Note: the PDK is modified. The flow below ran on IHP SG13G2 with a modified .lib file, in which the cells' delays, pin capacitances and power were randomly rescaled. The results are therefore not those of the original IHP SG13G2. The other PDK files (.lef, .gds, wire RC) are unchanged.

File: src/rtl/keypad_pkg.sv
// Shared definitions for the 4x4 keypad scanner: key codes, FSM state
// encoding, frame result encoding and the (row,col) -> code map.
package keypad_pkg;

    localparam logic [3:0] KEY_0    = 4'h0;
    localparam logic [3:0] KEY_1    = 4'h1;
    localparam logic [3:0] KEY_2    = 4'h2;
    localparam logic [3:0] KEY_3    = 4'h3;
    localparam logic [3:0] KEY_4    = 4'h4;
    localparam logic [3:0] KEY_5    = 4'h5;
    localparam logic [3:0] KEY_6    = 4'h6;
    localparam logic [3:0] KEY_7    = 4'h7;
    localparam logic [3:0] KEY_8    = 4'h8;
    localparam logic [3:0] KEY_9    = 4'h9;
    localparam logic [3:0] KEY_A    = 4'hA;
    localparam logic [3:0] KEY_B    = 4'hB;
    localparam logic [3:0] KEY_C    = 4'hC;
    localparam logic [3:0] KEY_D    = 4'hD;
    localparam logic [3:0] KEY_STAR = 4'hE;
    localparam logic [3:0] KEY_HASH = 4'hF;

    typedef enum logic [2:0] {
        ST_IDLE,
        ST_DEB,
        ST_ACCEPT,
        ST_HELD,
        ST_REL
    } state_e;

    typedef enum logic [1:0] {
        FR_NONE,
        FR_ONE,
        FR_MULTI
    } frame_res_e;

    // Physical layout: r0: 1 2 3 A  r1: 4 5 6 B  r2: 7 8 9 C  r3: * 0 # D
    function automatic logic [3:0] key_code(input logic [1:0] row, input logic [1:0] col);
        logic [3:0] code;
        case ({row, col})
            4'h0:    code = KEY_1;
            4'h1:    code = KEY_2;
            4'h2:    code = KEY_3;
            4'h3:    code = KEY_A;
            4'h4:    code = KEY_4;
            4'h5:    code = KEY_5;
            4'h6:    code = KEY_6;
            4'h7:    code = KEY_B;
            4'h8:    code = KEY_7;
            4'h9:    code = KEY_8;
            4'hA:    code = KEY_9;
            4'hB:    code = KEY_C;
            4'hC:    code = KEY_STAR;
            4'hD:    code = KEY_0;
            4'hE:    code = KEY_HASH;
            default: code = KEY_D;
        endcase
        return code;
    endfunction

endpackage

File: src/rtl/keypad_debounce_fsm.sv
// Debounce / accept / release state machine. Consumes one frame result per
// frame_close strobe (frame_res and frame_code are only meaningful while
// frame_close is high) and produces the one-cycle key/lock strobes.
module keypad_debounce_fsm
    import keypad_pkg::*;
#(
    parameter int         DEBOUNCE_FRAMES = 20,
    parameter logic [3:0] LOCK_CODE       = KEY_STAR
) (
    input  logic       clk,
    input  logic       reset,
    input  logic       frame_close,
    input  frame_res_e frame_res,
    input  logic [3:0] frame_code,
    output logic       key_pulse,
    output logic [3:0] key_value,
    output logic       lock_pulse,
    output logic       key_held,
    output state_e     state_dbg
);

    localparam int             CW       = $clog2(DEBOUNCE_FRAMES + 1);
    localparam logic [CW-1:0]  CNT_LAST = CW'(DEBOUNCE_FRAMES - 1);
    localparam logic [CW-1:0]  CNT_MAX  = '1;
    // With a single-frame debounce the first matching frame already accepts.
    localparam bit             SINGLE   = (DEBOUNCE_FRAMES <= 1);

    state_e        state;
    state_e        next_state;
    logic [CW-1:0] cnt;
    logic [3:0]    cand;
    logic          is_none;
    logic          is_one;

    assign is_none = (frame_res == FR_NONE);
    assign is_one  = (frame_res == FR_ONE);

    // State register.
    always_ff @(posedge clk) begin
        if (reset) state <= ST_IDLE;
        else       state <= next_state;
    end

    // Next-state decision, taken only on frame close (ACCEPT always lasts one cycle).
    always_comb begin
        next_state = state;
        case (state)
            ST_IDLE: begin
                if (frame_close && is_one) next_state = SINGLE ? ST_ACCEPT : ST_DEB;
            end
            ST_DEB: begin
                if (frame_close) begin
                    if (!is_one)                                     next_state = ST_IDLE;
                    else if (frame_code == cand && cnt >= CNT_LAST)  next_state = ST_ACCEPT;
                end
            end
            ST_ACCEPT: next_state = ST_HELD;
            ST_HELD: begin
                if (frame_close && is_none) next_state = SINGLE ? ST_IDLE : ST_REL;
            end
            ST_REL: begin
                if (frame_close) begin
                    if (!is_none)             next_state = ST_HELD;
                    else if (cnt >= CNT_LAST) next_state = ST_IDLE;
                end
            end
            default: next_state = ST_IDLE;
        endcase
    end

    // Candidate code, saturating frame counter and the held key_value register.
    always_ff @(posedge clk) begin
        if (reset) begin
            cnt       <= '0;
            cand      <= '0;
            key_value <= '0;
        end else if (frame_close) begin
            case (state)
                ST_IDLE: begin
                    if (is_one) begin
                        cand <= frame_code;
                        cnt  <= CW'(1);
                    end
                end
                ST_DEB: begin
                    if (is_one) begin
                        if (frame_code == cand) begin
                            cnt <= (cnt == CNT_MAX) ? cnt : cnt + CW'(1);
                        end else begin
                            cand <= frame_code;
                            cnt  <= CW'(1);
                        end
                    end
                end
                ST_HELD: begin
                    if (is_none) cnt <= CW'(1);
                end
                ST_REL: begin
                    if (is_none) cnt <= (cnt == CNT_MAX) ? cnt : cnt + CW'(1);
                end
                default: ;
            endcase
            // Load key_value on the edge into ACCEPT so it is already valid with key_pulse.
            if (next_state == ST_ACCEPT && frame_code != LOCK_CODE) key_value <= frame_code;
        end
    end

    // Outputs decoded from state; the strobes are high only during ACCEPT.
    always_comb begin
        key_pulse  = (state == ST_ACCEPT) && (cand != LOCK_CODE);
        lock_pulse = (state == ST_ACCEPT) && (cand == LOCK_CODE);
        key_held   = (state == ST_ACCEPT) || (state == ST_HELD) || (state == ST_REL);
        state_dbg  = state;
    end

endmodule

File: src/rtl/keypad_scanner.sv
// 4x4 keypad scanner: column synchronizer, row dwell/rotation counters and
// the per-frame decoder feeding the debounce FSM.
module keypad_scanner
    import keypad_pkg::*;
#(
    parameter int         SCAN_DIV        = 24_000,
    parameter int         DEBOUNCE_FRAMES = 20,
    parameter logic [3:0] LOCK_CODE       = KEY_STAR
) (
    input  logic       CLK,
    input  logic       RESET,
    input  logic [3:0] col_in,
    output logic [3:0] row_out,
    output logic       key_pulse,
    output logic [3:0] key_value,
    output logic       lock_pulse,
    output logic       key_held
);

    localparam int            DW         = $clog2(SCAN_DIV);
    localparam logic [DW-1:0] DWELL_LAST = DW'(SCAN_DIV - 1);

    logic [3:0]    col_meta;
    logic [3:0]    col_sync;
    logic [DW-1:0] dwell;
    logic [1:0]    row_idx;
    logic [1:0]    acc_cnt;
    logic [3:0]    acc_code;
    logic          sample;
    logic          frame_close;
    logic [3:0]    row_press;
    logic [2:0]    row_hits;
    logic [1:0]    row_col;
    logic [2:0]    hits_total;
    logic [3:0]    frame_code;
    frame_res_e    frame_res;
    state_e        fsm_state;

    // Two-flop synchronizer; resets to the idle (all released) level.
    always_ff @(posedge CLK) begin
        if (RESET) begin
            col_meta <= 4'hF;
            col_sync <= 4'hF;
        end else begin
            col_meta <= col_in;
            col_sync <= col_meta;
        end
    end

    // Dwell counter with exact SCAN_DIV period; row index advances on wrap.
    always_ff @(posedge CLK) begin
        if (RESET) begin
            dwell   <= '0;
            row_idx <= 2'd0;
        end else if (dwell == DWELL_LAST) begin
            dwell   <= '0;
            row_idx <= row_idx + 2'd1;
        end else begin
            dwell <= dwell + DW'(1);
        end
    end

    assign row_out     = ~(4'b0001 << row_idx);
    assign sample      = (dwell == DWELL_LAST);
    assign frame_close = sample && (row_idx == 2'd3);
    assign row_press   = ~col_sync;

    // Per-row hit count and lowest pressed column, folded into the frame tally.
    always_comb begin
        row_hits = 3'd0;
        row_col  = 2'd0;
        for (int c = 3; c >= 0; c--) begin
            if (row_press[c]) begin
                row_hits = row_hits + 3'd1;
                row_col  = 2'(c);
            end
        end
        hits_total = {1'b0, acc_cnt} + row_hits;
        frame_code = (row_hits != 3'd0) ? key_code(row_idx, row_col) : acc_code;
        if (hits_total == 3'd0)      frame_res = FR_NONE;
        else if (hits_total == 3'd1) frame_res = FR_ONE;
        else                         frame_res = FR_MULTI;
    end

    // Frame accumulator: saturates at two hits, cleared when the frame closes.
    always_ff @(posedge CLK) begin
        if (RESET) begin
            acc_cnt  <= 2'd0;
            acc_code <= 4'h0;
        end else if (sample) begin
            if (row_idx == 2'd3) begin
                acc_cnt  <= 2'd0;
                acc_code <= 4'h0;
            end else begin
                acc_cnt  <= (hits_total >= 3'd2) ? 2'd2 : hits_total[1:0];
                acc_code <= frame_code;
            end
        end
    end

    keypad_debounce_fsm #(
        .DEBOUNCE_FRAMES (DEBOUNCE_FRAMES),
        .LOCK_CODE       (LOCK_CODE)
    ) u_fsm (
        .clk         (CLK),
        .reset       (RESET),
        .frame_close (frame_close),
        .frame_res   (frame_res),
        .frame_code  (frame_code),
        .key_pulse   (key_pulse),
        .key_value   (key_value),
        .lock_pulse  (lock_pulse),
        .key_held    (key_held),
        .state_dbg   (fsm_state)
    );

    // ACCEPT is a single-cycle state that always hands over to HELD.
    accept_one_cycle: assert property (@(posedge CLK) disable iff (RESET)
        (fsm_state == ST_ACCEPT) |=> (fsm_state == ST_HELD));

endmodule

File: config.mk
export PLATFORM = ihp-sg13g2
export DESIGN_NAME = keypad_scanner
export DESIGN_NICKNAME = d
export VERILOG_FILES = /design/src/rtl/keypad_pkg.sv /design/src/rtl/keypad_debounce_fsm.sv /design/src/rtl/keypad_scanner.sv
export SDC_FILE = /design/constraint.sdc
export NUM_CORES = 1
export LEC_CHECK = 0
export ABC_AREA = 1
export BUFFER_PORTS_ARGS = -buffer_cell sg13g2_buf_4
export CAP_MARGIN = 20
export CORE_MARGIN = 20
export CORE_UTILIZATION = 60
export CTS_CLUSTER_SIZE = 6
export DETAILED_ROUTE_END_ITERATION = 16
export GPL_TIMING_DRIVEN = 1
export LIB_FILES = /design/modified/sg13g2_stdcell_typ_1p20V_25C.lib
export PLACE_DENSITY = 0.81
export SLEW_MARGIN = 20
export SYNTH_ARGS = -nofsm -noshare
export SYNTH_HDL_FRONTEND = slang
export SYNTH_SLANG_ARGS = --single-unit
File: constraint.sdc
create_clock -name CLK -period 2.2 [get_ports CLK]
set_clock_uncertainty 0.1 [all_clocks]
set_input_delay 0.22 -clock CLK [delete_from_list [all_inputs] [get_ports CLK]]
set_output_delay 0.22 -clock CLK [all_outputs]
set_load 0.005 [all_outputs]
File: ihp-sg13g2_excerpts/config.mk
# Some lines of ihp-sg13g2/config.mk
# A value set with ?= is a default, which the design's own settings replace.
export DONT_USE_CELLS += \
sg13g2_lgcp_1 \
sg13g2_sighold \
sg13g2_slgcp_1 \
sg13g2_dfrbp_2
export IO_PLACER_V ?= Metal2
export IO_PLACER_H ?= Metal3
export CORE_MARGIN ?= 17.5
export PLACE_DENSITY ?= 0.65
export MIN_ROUTING_LAYER    ?= Metal2
export MAX_ROUTING_LAYER    ?= Metal5
File: ihp-sg13g2_excerpts/tech.lef
# Some lines of ihp-sg13g2/lef/sg13g2_tech.lef
LAYER Metal1
  TYPE ROUTING ;
  DIRECTION HORIZONTAL ;
  PITCH 0.42 ;
  WIDTH 0.16 ;
END Metal1
LAYER Metal2
  TYPE ROUTING ;
  DIRECTION VERTICAL ;
  PITCH 0.48 ;
  WIDTH 0.20 ;
END Metal2
LAYER Metal3
  TYPE ROUTING ;
  DIRECTION HORIZONTAL ;
  PITCH 0.42 ;
  WIDTH 0.20 ;
END Metal3
LAYER Metal4
  TYPE ROUTING ;
  DIRECTION VERTICAL ;
  PITCH 0.48 ;
  WIDTH 0.20 ;
END Metal4
LAYER Metal5
  TYPE ROUTING ;
  DIRECTION HORIZONTAL ;
  PITCH 0.42 ;
  WIDTH 0.20 ;
END Metal5
# Some lines of ihp-sg13g2/lef/sg13g2_stdcell.lef
SITE CoreSite
  CLASS CORE ;
  SIZE 0.48 BY 3.78 ;
END CoreSite
File: ihp-sg13g2_excerpts/setRC.tcl
# Some lines of ihp-sg13g2/setRC.tcl
# Resistance in kohm and capacitance in pF, per um of wire. Final timing uses extracted values instead.
set_layer_rc -layer Metal2 -resistance 2.53519E-03 -capacitance 1.69121E-04
set_layer_rc -layer Metal3 -resistance 1.54329E-03 -capacitance 1.82832E-04
set_layer_rc -layer Metal4 -resistance 6.31424E-04 -capacitance 1.66454E-04
set_layer_rc -layer Metal5 -resistance 6.84051E-04 -capacitance 8.57431E-05
set_wire_rc -signal -resistance 2.07259E-03 -capacitance 1.73072E-04
set_wire_rc -clock -resistance 2.48603E-03 -capacitance 1.44812E-04
File: ihp-sg13g2_excerpts/modified/cells.lib
/* modified .lib: these are not the original PDK's values */
/* An excerpt, not the whole library; the values are the modified ones that the flow read. Cells:
   for some kinds of gate, the type with the most instances after synthesis of the first run. It
   also covers part of the worst setup path after layout of the first run. Delay tables are given
   for some arcs of that path, cut to the rows and columns near its slews and loads. Further tables
   are examples, with their first few index points only. Other cells, attributes and tables are
   omitted. */
/* /design/modified/sg13g2_stdcell_typ_1p20V_25C.lib (modified) */
library (sg13g2_stdcell_typ_1p20V_25C) {
  delay_model : table_lookup;
  capacitive_load_unit (1,pf);
  leakage_power_unit : "1pW";
  time_unit : "1ns";
  voltage_unit : "1V";
  nom_voltage : 1.2;
  power_lut_template (POWER_7x7ds1) {
    variable_1 : input_transition_time;
    variable_2 : total_output_net_capacitance;
  }
  lu_table_template (TIMING_DELAY_7x7ds1) {
    variable_1 : input_net_transition;
    variable_2 : total_output_net_capacitance;
  }
  power_lut_template (passive_POWER_7x1ds1) {
    variable_1 : input_transition_time;
  }
  cell (sg13g2_a21oi_1) {
    area : 9.072;
    cell_leakage_power : 90.4368;
    pin (Y) {
      direction : "output";
      function : "!((A1*A2)+B1)";
      max_capacitance : 0.3;
      timing () {
        related_pin : "A1";
        timing_sense : negative_unate;
        timing_type : combinational;
        cell_rise (TIMING_DELAY_7x7ds1) {
          index_1 ("0.0186, 0.0966, 0.174");
          index_2 ("0.001, 0.0234, 0.039");
          values ( \
            "0.0576995, 0.219805, 0.330545", \
            "0.0893568, 0.259729, 0.370991", \
            "0.106686, 0.293296, 0.405974" \
          );
        }
      }
    }
    pin (A1) {
      direction : "input";
      capacitance : 0.00352629;
    }
    pin (A2) {
      direction : "input";
      capacitance : 0.0035679;
    }
    pin (B1) {
      direction : "input";
      capacitance : 0.0033676;
    }
  }
  cell (sg13g2_and3_1) {
    area : 12.7008;
    cell_leakage_power : 158.395;
    pin (X) {
      direction : "output";
      function : "(A*B*C)";
      max_capacitance : 0.3;
      timing () {
        related_pin : "A";
        timing_sense : positive_unate;
        timing_type : combinational;
        cell_rise (TIMING_DELAY_7x7ds1) {
          index_1 ("0.0186, 0.0966");
          index_2 ("0.001, 0.0234");
          values ( \
            "0.109678, 0.20192", \
            "0.148474, 0.241338" \
          );
        }
      }
    }
    pin (A) {
      direction : "input";
      capacitance : 0.00362608;
    }
    pin (B) {
      direction : "input";
      capacitance : 0.00359561;
    }
    pin (C) {
      direction : "input";
      capacitance : 0.00360715;
    }
  }
  cell (sg13g2_buf_1) {
    area : 7.2576;
    cell_leakage_power : 143.412;
    pin (X) {
      direction : "output";
      function : "A";
      max_capacitance : 0.3;
      timing () {
        related_pin : "A";
        timing_sense : positive_unate;
        timing_type : combinational;
        cell_rise (TIMING_DELAY_7x7ds1) {
          index_1 ("0.0186, 0.0966");
          index_2 ("0.001, 0.0234, 0.039");
          values ( \
            "0.0631201, 0.14645, 0.201792", \
            "0.105377, 0.18952, 0.244951" \
          );
        }
      }
    }
    pin (A) {
      direction : "input";
      capacitance : 0.00305558;
    }
  }
  cell (sg13g2_dfrbpq_1) {
    area : 48.9888;
    cell_leakage_power : 724.933;
    pin (Q) {
      direction : "output";
      function : "IQ";
      max_capacitance : 0.3;
      timing () {
        related_pin : "CLK";
        timing_sense : non_unate;
        timing_type : rising_edge;
        cell_rise (TIMING_DELAY_7x7ds1) {
          index_1 ("0.0186, 0.0966, 0.174");
          index_2 ("0.001, 0.0234");
          values ( \
            "0.190701, 0.270298", \
            "0.236537, 0.316836", \
            "0.267853, 0.348005" \
          );
        }
      }
    }
    pin (CLK) {
      direction : "input";
      capacitance : 0.00365598;
      internal_power () {
        rise_power (passive_POWER_7x1ds1) {
          index_1 ("0.0186, 0.0966, 0.174");
          values ( \
            "0.010384, 0.0100209, 0.0100457" \
          );
        }
      }
    }
    pin (D) {
      direction : "input";
      capacitance : 0.0018739;
    }
    pin (RESET_B) {
      direction : "input";
      capacitance : 0.00671439;
    }
    ff (IQ,IQN) {
      clear : "RESET_B'";
      clocked_on : "CLK";
      next_state : "D";
    }
  }
  cell (sg13g2_inv_1) {
    area : 5.4432;
    cell_leakage_power : 40.322;
    pin (Y) {
      direction : "output";
      function : "!(A)";
      max_capacitance : 0.3;
      timing () {
        related_pin : "A";
        timing_sense : negative_unate;
        timing_type : combinational;
        cell_rise (TIMING_DELAY_7x7ds1) {
          index_1 ("0.0186, 0.0966");
          index_2 ("0.001, 0.0234");
          values ( \
            "0.0205647, 0.0848969", \
            "0.0398334, 0.127379" \
          );
        }
      }
      internal_power () {
        related_pin : "A";
        rise_power (POWER_7x7ds1) {
          index_1 ("0.0186, 0.0966, 0.174");
          index_2 ("0.001, 0.0234, 0.039");
          values ( \
            "0.00185241, 0.00238209, 0.0023748", \
            "0.00185186, 0.00208724, 0.00218076", \
            "0.00207571, 0.00201928, 0.00207578" \
          );
        }
      }
    }
    pin (A) {
      direction : "input";
      capacitance : 0.00384238;
    }
  }
  cell (sg13g2_nand2_1) {
    area : 7.2576;
    cell_leakage_power : 105.619;
    pin (Y) {
      direction : "output";
      function : "!(A*B)";
      max_capacitance : 0.3;
      internal_power () {
        related_pin : "B";
        rise_power (POWER_7x7ds1) {
          index_1 ("0.0186, 0.0966, 0.174");
          index_2 ("0.001, 0.0234, 0.039");
          values ( \
            "0.00295395, 0.00317737, 0.00314", \
            "0.00272294, 0.00297123, 0.0029791", \
            "0.00289911, 0.00287784, 0.00293404" \
          );
        }
      }
    }
    pin (A) {
      direction : "input";
      capacitance : 0.00288593;
    }
    pin (B) {
      direction : "input";
      capacitance : 0.00297812;
    }
  }
  cell (sg13g2_nand3b_1) {
    area : 12.7008;
    pin (Y) {
      direction : "output";
      function : "!(!A_N*B*C)";
      max_capacitance : 0.3;
      timing () {
        related_pin : "A_N";
        timing_sense : positive_unate;
        timing_type : combinational;
        cell_fall (TIMING_DELAY_7x7ds1) {
          index_1 ("0.0966, 0.174");
          index_2 ("0.001, 0.0234");
          values ( \
            "0.0937068, 0.213704", \
            "0.110605, 0.230667" \
          );
        }
      }
    }
    pin (A_N) {
      direction : "input";
      capacitance : 0.00222256;
    }
    pin (B) {
      direction : "input";
      capacitance : 0.00297309;
    }
    pin (C) {
      direction : "input";
      capacitance : 0.00298984;
    }
  }
  cell (sg13g2_nor2_1) {
    area : 7.2576;
    cell_leakage_power : 66.3388;
    pin (Y) {
      direction : "output";
      function : "!(A+B)";
      max_capacitance : 0.3;
      timing () {
        related_pin : "A";
        timing_sense : negative_unate;
        timing_type : combinational;
        cell_fall (TIMING_DELAY_7x7ds1) {
          index_1 ("0.0186, 0.0966, 0.174, 0.3294");
          index_2 ("0.001, 0.0234");
          values ( \
            "0.0301764, 0.0919914", \
            "0.061724, 0.147896", \
            "0.0798155, 0.190374", \
            "0.104029, 0.25446" \
          );
        }
      }
    }
    pin (A) {
      direction : "input";
      capacitance : 0.00316231;
    }
    pin (B) {
      direction : "input";
      capacitance : 0.00303582;
    }
  }
  cell (sg13g2_o21ai_1) {
    area : 9.072;
    cell_leakage_power : 83.5824;
    pin (Y) {
      direction : "output";
      function : "!((A1+A2)*B1)";
      max_capacitance : 0.3;
      timing () {
        related_pin : "A1";
        timing_sense : negative_unate;
        timing_type : combinational;
        cell_rise (TIMING_DELAY_7x7ds1) {
          index_1 ("0.0186, 0.0966");
          index_2 ("0.001, 0.0234");
          values ( \
            "0.0842203, 0.28177", \
            "0.120139, 0.3226" \
          );
        }
      }
    }
    pin (A1) {
      direction : "input";
      capacitance : 0.00350641;
    }
    pin (A2) {
      direction : "input";
      capacitance : 0.00347422;
    }
    pin (B1) {
      direction : "input";
      capacitance : 0.00333802;
    }
  }
  cell (sg13g2_tiehi) {
    area : 7.2576;
    cell_leakage_power : 55.1628;
    pin (L_HI) {
      direction : "output";
      function : "1";
    }
  }
}
The following results are with the modified .lib, not the original.
Word-level counts from Yosys, hierarchy flattened
Memory sizes are Yosys's and may differ from the RTL's.
Index checks and enable logic that the tools add are counted.

word-level totals
  bits in registers = 47
  memory bits (read-only) = 64
  bits of input ports = 6
  output and inout bits = 11
  word-level logic and storage cells = 95
  memories kept = 1

operators by class
  add/subtract/negate cells = 7
  magnitude comparators = 2
  equality and inequality tests = 19
  shifts and indexed selects = 1
  mux-type cells = 34
  bitwise logic cells = 2
  reductions and logical operators = 19

memory list
  memory            words  width  read ports  clocked after memory_dff  wr ports  line              source
  (name not given)  16     4      1           0                         0         keypad_pkg.sv:39  case ({row, col})

operators with widths
  cell                                                                     number
  3-bit 2-to-1 mux                                                         11
  5-bit 2-to-1 mux                                                         6
  4-bit 2-to-1 mux                                                         5
  5-bit case mux with 4 select lines                                       1
  2-bit 2-to-1 mux                                                         8
  15-bit by 1-bit adder with 15-bit output, second input constant          1
  15-bit == test, second input constant                                    1
  3-bit case mux with 5 select lines                                       1
  3-bit by 1-bit adder with 3-bit output, second input constant            3
  3-bit by 2-bit == test with 1-bit output, second input constant          3
  2-bit by 1-bit inequality test with 1-bit output, second input constant  4
  4-bit inequality test, second input constant                             2
  4-bit NOT                                                                2
  4-bit case mux with 2 select lines                                       1
  1-bit logical AND                                                        7
  3-bit by 1-bit == test with 1-bit output, second input constant          2
  3-bit logical NOT                                                        2
  6-bit AND reduction                                                      1
  5-bit by 1-bit adder with 5-bit output, second input constant            1
  5-bit == test, second input constant                                     1
  5-bit greater-or-equal comparator, second input constant                 1
  5-bit AND reduction                                                      1
  4-bit == test                                                            1
  4-bit == test, second input constant                                     1
  16 further kinds                                                         17

Logic depth before layout (Yosys ltp)
Gate-level depths: netlist of the first run.

  depth after elaboration = 19
  depth in mapped cells = 19
  gate-level depth less buffers = 19

Modules after synthesis
Synthesis of the first run repeated with hierarchy kept, for this count alone.

second synthesis, totals
  cell total of the unflattened synthesis = 372
  area, all modules = 4893.4 um^2

modules (own cells, without submodules)
  module               times used  cells each  area an instance (um^2)  sequential area each (um^2)
  keypad_scanner       1           202         2861.3                   1518.7
  keypad_debounce_fsm  1           170         2032.1                   783.8

Worst setup path before layout of the first run
No wires, ideal clock.

  path kind = register to register
  start point = register dwell[1]
  end point = register u_fsm.key_value[1]
  arrival = 1283 ps
  required time = 1949 ps
  slack = 665 ps
  cell stages (with the launch flop) = 11
  clock period less this slack = 1535 ps
  path through = dfrbpq_1 -> nand3_1 -> nand3b_1 -> nor2_2 -> nand3_1 -> nor2_2 -> nand3_1 -> inv_1 -> nand4_1 -> nor2_1 -> nor2_1

between the ends
  cells in the longest elaborated chain, start to end = 8

RTL lines
  element                                   line                                                  source
  start: declaration                        keypad_scanner.sv:25                                  logic [DW-1:0] dwell;
  start signal: assignment                  keypad_scanner.sv:59                                  dwell <= dwell + DW'(1);
  15-bit == test *                          keypad_scanner.sv:64                                  assign sample = (dwell == DWELL_LAST);
  1-bit logical AND *                       keypad_scanner.sv:65                                  assign frame_close = sample && (row_idx == 2'd3);
  1-bit logical AND (on tied branches)      keypad_debounce_fsm.sv:59, keypad_debounce_fsm.sv:49
  3-bit 2-to-1 mux (on tied branches)       keypad_debounce_fsm.sv:59, keypad_debounce_fsm.sv:49
  3-bit case mux with 5 select lines        keypad_debounce_fsm.sv:47                             case (state)
  3-bit by 2-bit == test with 1-bit output  keypad_debounce_fsm.sv:104                            if (next_state == ST_ACCEPT && frame_code != LOCK_CODE) key_value <= frame_code;
  1-bit logical AND                         keypad_debounce_fsm.sv:104
  2-bit AND reduction (no line) *           n/a
  end signal: assignment                    keypad_debounce_fsm.sv:104
  end: declaration                          keypad_debounce_fsm.sv:16                             output logic [3:0] key_value,

Every way passes the cells marked *; elsewhere a longest branch is shown, timed or not.
A chain may end at the register's enable or synchronous reset.

Worst setup path in the final report of the first run
Same ends and word-level chain as after synthesis.

Cells and area after synthesis of the first run, for the excerpt's cell types
instances and area
  library cell      number  area (um^2)
  nand2_1           111     805.6
  inv_1             79      430.0
  dfrbpq_1          47      2302.5
  o21ai_1           17      154.2
  nor2_1            15      108.9
  a21oi_1           6       54.4
  nand3b_1          5       63.5
  buf_1             3       21.8
  and3_1            1       12.7
  tiehi             1       7.3
  other types (11)  110     1028.8
  all cells         395     4989.6

Slew, load and delay along the final worst setup path of the first run
Extracted parasitics: loads include the wires, and delays are computed at the effective capacitance, not at the whole load.

start of the path
  path kind = register to register
  launch clock arrival = 0.3245 ns

arcs
  library cell  arc       edge in and out  input wire delay (ns)  slew at the input (ns)  fanout  output load (pF)  cell delay (ns)  output arrival (ns)
  dfrbpq_1      CLK to Q  rise to rise     0.0000                 0.0598                  3       0.0116            0.2527           0.5772
  nand3_1       B to Y    rise to fall     0.0001                 0.0686                  4       0.0164            0.1450           0.7224
  nand3b_1      A_N to Y  fall to fall     0.0002                 0.1374                  4       0.0210            0.2099           0.9325
  nor2_2        B to Y    fall to rise     0.0002                 0.1714                  2       0.0111            0.1274           1.0601
  nand3_1       A to Y    rise to fall     0.0001                 0.1025                  2       0.0149            0.1416           1.2019
  nor2_2        B to Y    fall to rise     0.0002                 0.1298                  4       0.0185            0.1510           1.3531
  nand3_1       B to Y    rise to fall     0.0002                 0.1296                  1       0.0059            0.1037           1.4571
  inv_1         A to Y    fall to rise     0.0001                 0.0837                  1       0.0043            0.0491           1.5063
  nand4_1       D to Y    rise to fall     0.0000                 0.0378                  6       0.0277            0.2625           1.7688
  nor2_1        B to Y    fall to rise     0.0004                 0.2826                  1       0.0054            0.1453           1.9145
  nor2_1        A to Y    rise to fall     0.0000                 0.1219                  1       0.0026            0.0744           1.9890

end of the path
  arrival = 1.9890 ns
  required time = 2.2948 ns
  slack = 0.3058 ns

The following results are with the modified .lib, not the original.
==> results by group, run 1 <==
Yosys
  • Most frequent cell after synthesis: nand2_1
  • Synth Cell Area: 4990 um^2
  • Yosys warns: 1
  • Post-Synthesis Cells: 395
  • Synth top area share: 46.1%
  • Top post-synthesis cells by count: 111 x nand2_1, 79 x inv_1, 47 x dfrbpq_1
  • Ys flop type: dfrbpq_1
  • FF+latch count, synth: 47
  • Unique masters post-synth: 21
  • Syn_area_per_cell: 12.6 um^2
  • Synth area leader: dfrbpq_1
  • Synth area leaders: dfrbpq_1 46%, nand2_1 16%, inv_1 8.6%, nand3_1 7.6%, nand2b_1 6.0%
  • Sequential share of the synthesized area: 46.1%

STA
  • Setup TNS: 0 ns
  • Least-Margin Pin Slew: 0.371 ns
  • Fmax: 528 MHz
  • Fin. max-slew vios: 0
  • RSZ-0062 raised after global routing: no
  • Max-fanout violation count: 0
  • Max_slew headroom: 85.2%
  • Period minus WS final: 1.89 ns
  • Hold Vio Cnt, Final: 0
  • Part of the cycle the worst path needs: 86.1%
  • Final setup viols: 0

Worst hold path
  • HP Class: input port to flop

Global route
  • Initial antenna violation count: 0
  • First-pass GRT wire length: 13100 um
  • Total gr overflow: 0
  • Vias in the first global route: 2393
  • Largest net degree at the start of global routing: 9
  • Total global-route track usage: 6.54%

Die
  • Area of the core: 7890 um^2
  • I/O pins: 17
  • Die X: 131 um
  • TAP cells: 0
  • Die Y: 131 um
  • Starting density of the core: 63.3%
  • DIE AREA: 17200 um^2
  • Row count: 23

Critical path
  • Crit-path slowest cell: nand4_1
  • CP max stage delay: 0.26 ns
  • Startpoint types: flop
  • Crit path DAT: 1.99 ns
  • Nature of the critical path endpoint: flop
  • Crit path kind: flop to flop
  • CP most frequent cell: nand3_1
  • Critical path data required time: 2.29 ns
  • Max FO, Critical Path: 6
  • CP cell instances: nand3_1 > nand3b_1 > nor2_2 > nand3_1 > nor2_2 > nand3_1 > inv_1 > nand4_1 > nor2_1 > nor2_1

Drt
  • Routed wire per std cell: 16.3 um
  • Drt first-iter violations: 99
  • Via count: 2396
  • Post-DRT Antenna Nets: 0
  • # DRC: 0
  • Routed WL: 7730 um
  • Vias/cell: 5.07
  • Drt pass-1 iters: 4

Clocking
  • Setup Buffers After CTS: 0
  • Clock Tree Buf Depth: 2
  • CTS tree: built
  • CTS Sinks: 47
  • Max H-tree Level: 3
  • CTS Buf Count: 9
  • Clk Latency, worst-skew pair: 0.33 ns
  • Clock Pin Slew Worst Setup and Hold Paths: 0.07 ns
  • CTS Root Cell: buf_4
  • Post-CTS resize count: 0

Placement
  • Hpwl dp: 6180 um
  • Routability cong.: 0.481
  • Port bufs: 16

Final layout
  • Total Nets Final: 480
  • Area Overhead vs Synth: 15.6%
  • Ratio of cells with drive above 1 in the final layout: 9.09%
  • Number of inserted diodes: 0
  • Fin util: 73.2%

Pwr
  • Worst vdd ir: 0.00295 V
  • Total power density per cell area: 266 nW/um^2
  • Static Leak: 169 nW

Run
  • # Max-Cap Violations: 0

Run status
  • Status: completed
==> per-stage QoR <==
step,area (um^2),power (mW),worst slack [ns],std cells,hold WS (ns)
after global placement,5570,1.19,0.370,459,0.190
after global routing,5770,1.58,0.139,473,0.0660
after detailed placement,5570,1.19,0.346,459,0.193
after floorplan,5320,1.17,0.665,441,0.188
after CTS,5770,1.54,0.324,473,0.0702
final,5770,1.53,0.306,473,0.0829
==> logic make-up (layout without fill, tap and decap cells) <==
kind of cell / count (synthesis) / count (layout) / synth area share [%]
flip-flops: 47 / 47 / 46.1
buffers and inverters: 88 / 120 / 9.96
AO/OA/AOI/OAI: 24 / 24 / 4.47
AND/OR/NAND/NOR: 235 / 235 / 39.3
other: 1 / 47 / 0.145
==> power breakdown <==
group | internal, mW | total (mW) | switching, mW
logic | 0.0389 | 0.101 | 0.0615
clock network | 0.141 | 0.356 | 0.214
registers | 1.07 | 1.08 | 0.00334
==> flip-flops by register name, indices dropped and copies added (netlist names) <==
name	cells
acc_cnt	2
acc_code	4
col_meta	4
col_sync	4
dwell	15
row_idx	2
u_fsm.cand	4
u_fsm.cnt	5
u_fsm.key_value	4
u_fsm.state_dbg	3
==> worst paths after layout <==
path | start | to | slack, ns | cells after the start
max | dwell[1] | u_fsm.key_value[1] | 0.31 | 10
min | RESET | u_fsm.state_dbg[1] | 0.08 | 4
max reg2reg | dwell[1] | u_fsm.key_value[1] | 0.31 | 10
min reg2reg | col_meta[2] | col_sync[2] | 0.21 | 1
==> placed cells by master (no fill, tap or decap), drive strengths merged <==
cell type / Yosys / routed
nand2: 115 / 115
inv: 84 / 85
dfrbpq: 47 / 47
tiehi: 1 / 47
nand3: 42 / 42
nand2b: 33 / 33
buf: 4 / 31
nor2: 23 / 23
o21ai: 17 / 17
a21oi: 7 / 7
nand4: 6 / 6
nor2b: 5 / 5
nand3b: 5 / 5
nor3: 4 / 4
dlygate4sd3: 0 / 4
nor4: 1 / 1
and3: 1 / 1
==> metal layers <==
metal	up-vias	track usage [%]	wire length, um
Metal2	992	17.7	4360
Metal4	0	0.325	299
Metal3	55	9.29	3070
Metal1	1349	-	-
Metal5	-	0	0
==> cell type report <==
type	count	area, um^2
inverter	84	466
sequential	47	2300
clock inverter	1	5.44
timing repair buffer	26	341
fill	385	2120
clock buffer	9	131
tie	47	341
multi-input combinational	259	2180
==> critical path: cells and delay by family, from the launching register on <==
family                 cells  cell delay (ns)
buffers and inverters      1             0.05
DFF                        1             0.25
and+or+nand+nor            9             1.35
==> timing repair <==
action | in CTS | in global routing
endpoints found under the hold margin | 4 | 0
endpoints found under the setup margin | 0 | 0
hold buffers | 4 | 0
No activity file was read; power rests on OpenSTA's default activity.
==> run 2, diff against run 1 <==
CORE_ASPECT_RATIO = 1.25   (was default)
The following results are with the modified .lib, not the original.
==> run 2 against run 1 <==
Effect of this change:
- die area rose by 0.27%
- critical endpoint is now u_fsm.cnt[3]
- total power is essentially flat
- utilization decreased by 0.78 points
- cell count unchanged
- sequential share of layout area did not move
- critical path depth rose by 1
- count of clock-buffer cells in the layout did not move
- sequential power hardly changed
- combinational power is essentially flat
- first-iteration DRC count increased by 1.0%
- setup slack improved by 0.040 ns
==> results by group, run 2 (synthesis gave the netlist of run 1 again) <==
Die
  • Starting density of the core: 62.6% (-0.68 points)
  • TAP cells: 0 (unchanged)
  • Area of the core: 7970 um^2 (+1.1%)
  • Row count: 26 (+13%)
  • I/O pins: 17 (unchanged)
  • DIE AREA: 17300 um^2 (+0.27%)
  • Die X: 122 um (-7.3%)
  • Die Y: 142 um (+8.2%)

Worst hold path
  • HP Class: input port to flop
  • Hold Path Depth: 4 (unchanged)
  • Hold wc startpoint: RESET

STA
  • Hold Vio Cnt, Final: 0 (unchanged)
  • Fin. max-slew vios: 0 (unchanged)
  • Part of the cycle the worst path needs: 84.3% (-1.8 points)
  • Period minus WS final: 1.85 ns (-0.0397 ns)
  • Max-fanout violation count: 0 (unchanged)
  • Hold slack final: 0.0804 ns (-0.00242 ns)
  • Final setup viols: 0 (unchanged)
  • Least-Margin Pin Slew: 0.320 ns (-0.0518 ns)
  • Setup TNS: 0 ns (unchanged)
  • RSZ-0062 raised after global routing: no
  • Max_slew headroom: 87.3% (+2.1 points)
  • Fmax: 539 MHz (+2.1%)

Critical path
  • FF-to-FF Start: dwell[1]
  • R2r worst-path depth: 11 (+1)
  • Crit path DAT: 1.95 ns (-0.04 ns)
  • Critical Path End: u_fsm.cnt[3]
  • Max FO, Critical Path: 4 (-2)
  • Crit-path slowest cell: dfrbpq_1
  • Startpoint types: flop
  • Nature of the critical path endpoint: flop
  • R2r setup slk: 0.35 ns (+0.04 ns)
  • CP Depth: 11 (+1)
  • Critical path data required time: 2.29 ns (about the same)
  • CP max stage delay: 0.26 ns (about the same)
  • Crit path kind: flop to flop
  • Critical path's top delay family: simple AND/OR/NAND/NOR gates
  • Crit path launch: dwell[1]
  • CP cell instances: nand3_1 > nand3b_1 > nor2_2 > nand3_1 > nor2_2 > inv_1 > a21oi_1 > nand2_1 > nand3b_1 > nand2_1 > nor2_1
  • RR Endpoint: u_fsm.cnt[3]
  • Crit path buf inv count: 1 (unchanged)

Run status
  • Status: completed

Clocking
  • Max H-tree Level: 3 (unchanged)
  • CTS Sinks: 47 (unchanged)
  • CTS tree: built
  • Clk Latency, worst-skew pair: 0.33 ns (about the same)
  • CTS Buf Count: 9 (unchanged)
  • Clock Pin Slew Worst Setup and Hold Paths: 0.06 ns (about the same)
  • CTS Root Cell: buf_4
  • Clock Tree Buf Depth: 2 (unchanged)

Final layout
  • Ratio of cells with drive above 1 in the final layout: 9.09% (unchanged)
  • Largest Register: dwell
  • Number of inserted diodes: 0 (unchanged)
  • Fin util: 72.4% (-0.78 points)
  • Commonest non-fill, non-tap cell in the layout: nand2_1
  • Largest register FFs: 15 (unchanged)
  • Seq. cell area: 2300 um^2 (unchanged)
  • Largest regs: dwell x15, u_fsm.cnt x5
  • Total Nets Final: 480 (unchanged)
  • Area Overhead vs Synth: 15.6% (unchanged)
  • Fillers: 408 (+6.0%)
  • Area of the multi-input gates: 2180 um^2 (unchanged)
  • Final std cells w/o fill: 473 (unchanged)
  • Most frequent cells in the layout: 111 x nand2_1, 80 x inv_1, 47 x dfrbpq_1, 47 x tiehi, 42 x nand3_1

Global route
  • Initial antenna violation count: 0 (unchanged)
  • Vias in the first global route: 2376 (-0.71%)
  • Total global-route track usage: 6.78% (+0.24 points)
  • Total gr overflow: 0 (unchanged)
  • First-pass GRT wire length: 13100 um (-0.66%)
  • Largest net degree at the start of global routing: 9 (unchanged)

Drt
  • Routed wire per std cell: 16.3 um (-0.10%)
  • Drt pass-1 iters: 4 (unchanged)
  • Routed WL: 7720 um (-0.10%)
  • Post-DRT Antenna Nets: 0 (unchanged)
  • Vias/cell: 5.12 (+1.1%)
  • # DRC: 0 (unchanged)
  • Metal2 WL: 4470 um (+2.5%)
  • Drt first-iter violations: 100 (+1.0%)
  • Metal4 WL: 242 um (-19%)
  • Via count: 2422 (+1.1%)
  • Metal3 Routed Length: 2990 um (-2.5%)

Placement
  • Hpwl dp: 6220 um (+0.69%)
  • Port bufs: 16 (unchanged)
  • Inst Count DP: 459 (unchanged)
  • Routability cong.: 0.474 (-1.5%)

Run
  • # Max-Cap Violations: 0 (unchanged)

Pwr
  • Total power: 1.53 mW (about the same)
  • Static Leak: 172 nW (+1.8%)
  • Total power density per cell area: 266 nW/um^2 (about the same)
  • Worst vdd ir: 0.00291 V (-1.1%)
## run 2: cell counts in the layout (fill, tap and decap cells not counted)
Identical to the previous run, type by type.
## run 2: where the power goes
part	internal, mW	switching, mW
logic	0.0390	0.0611
registers	1.07	0.00351
clock network	0.141	0.215
## run 2: how the worst min path moves through the flow
stage,end,slack (ns)
after detailed placement,col_sync[3],0.20
after global placement,col_sync[3],0.19
after global routing,dwell[4],0.06
after floorplan,col_sync[0],0.19
final,dwell[4],0.08
after CTS,dwell[4],0.06
## run 2: area by class of cell
cell class	count	share of cell area [%]
inverter	84	8.08
timing repair buffer	26	5.91
multi-input combinational	259	37.8
tie	47	5.91
sequential	47	39.9
clock inverter	1	0.0943
clock buffer	9	2.26
## run 2: through the flow
stage / area, um^2 / setup slack [ns]
CTS: 5770 / 0.344
global placement: 5570 / 0.356
floorplan: 5320 / 0.665
finish: 5770 / 0.345
detailed placement: 5570 / 0.366
global route: 5770 / 0.157
## run 2: timing repair
action                    CTS  global route
setup buffers               0             0
hold buffers                4             0
gates resized for setup     0             0
hold endpoints to repair    4             0
## run 2: per-layer routing
| metal | part of all wire (%) | up-vias | GRT usage, % |
|---|---|---|---|
| Metal5 | 0.22 | - | 0 |
| Metal2 | 58 | 1032 | 18.8 |
| Metal3 | 39 | 39 | 9.43 |
| Metal4 | 3.1 | 2 | 0 |
| Metal1 | - | 1349 | - |
## run 2: worst min-delay path: stages
cell	delay [ns]
buf_4	0.09
inv_1	0.08
nand3_1	0.06
inv_1	0.03
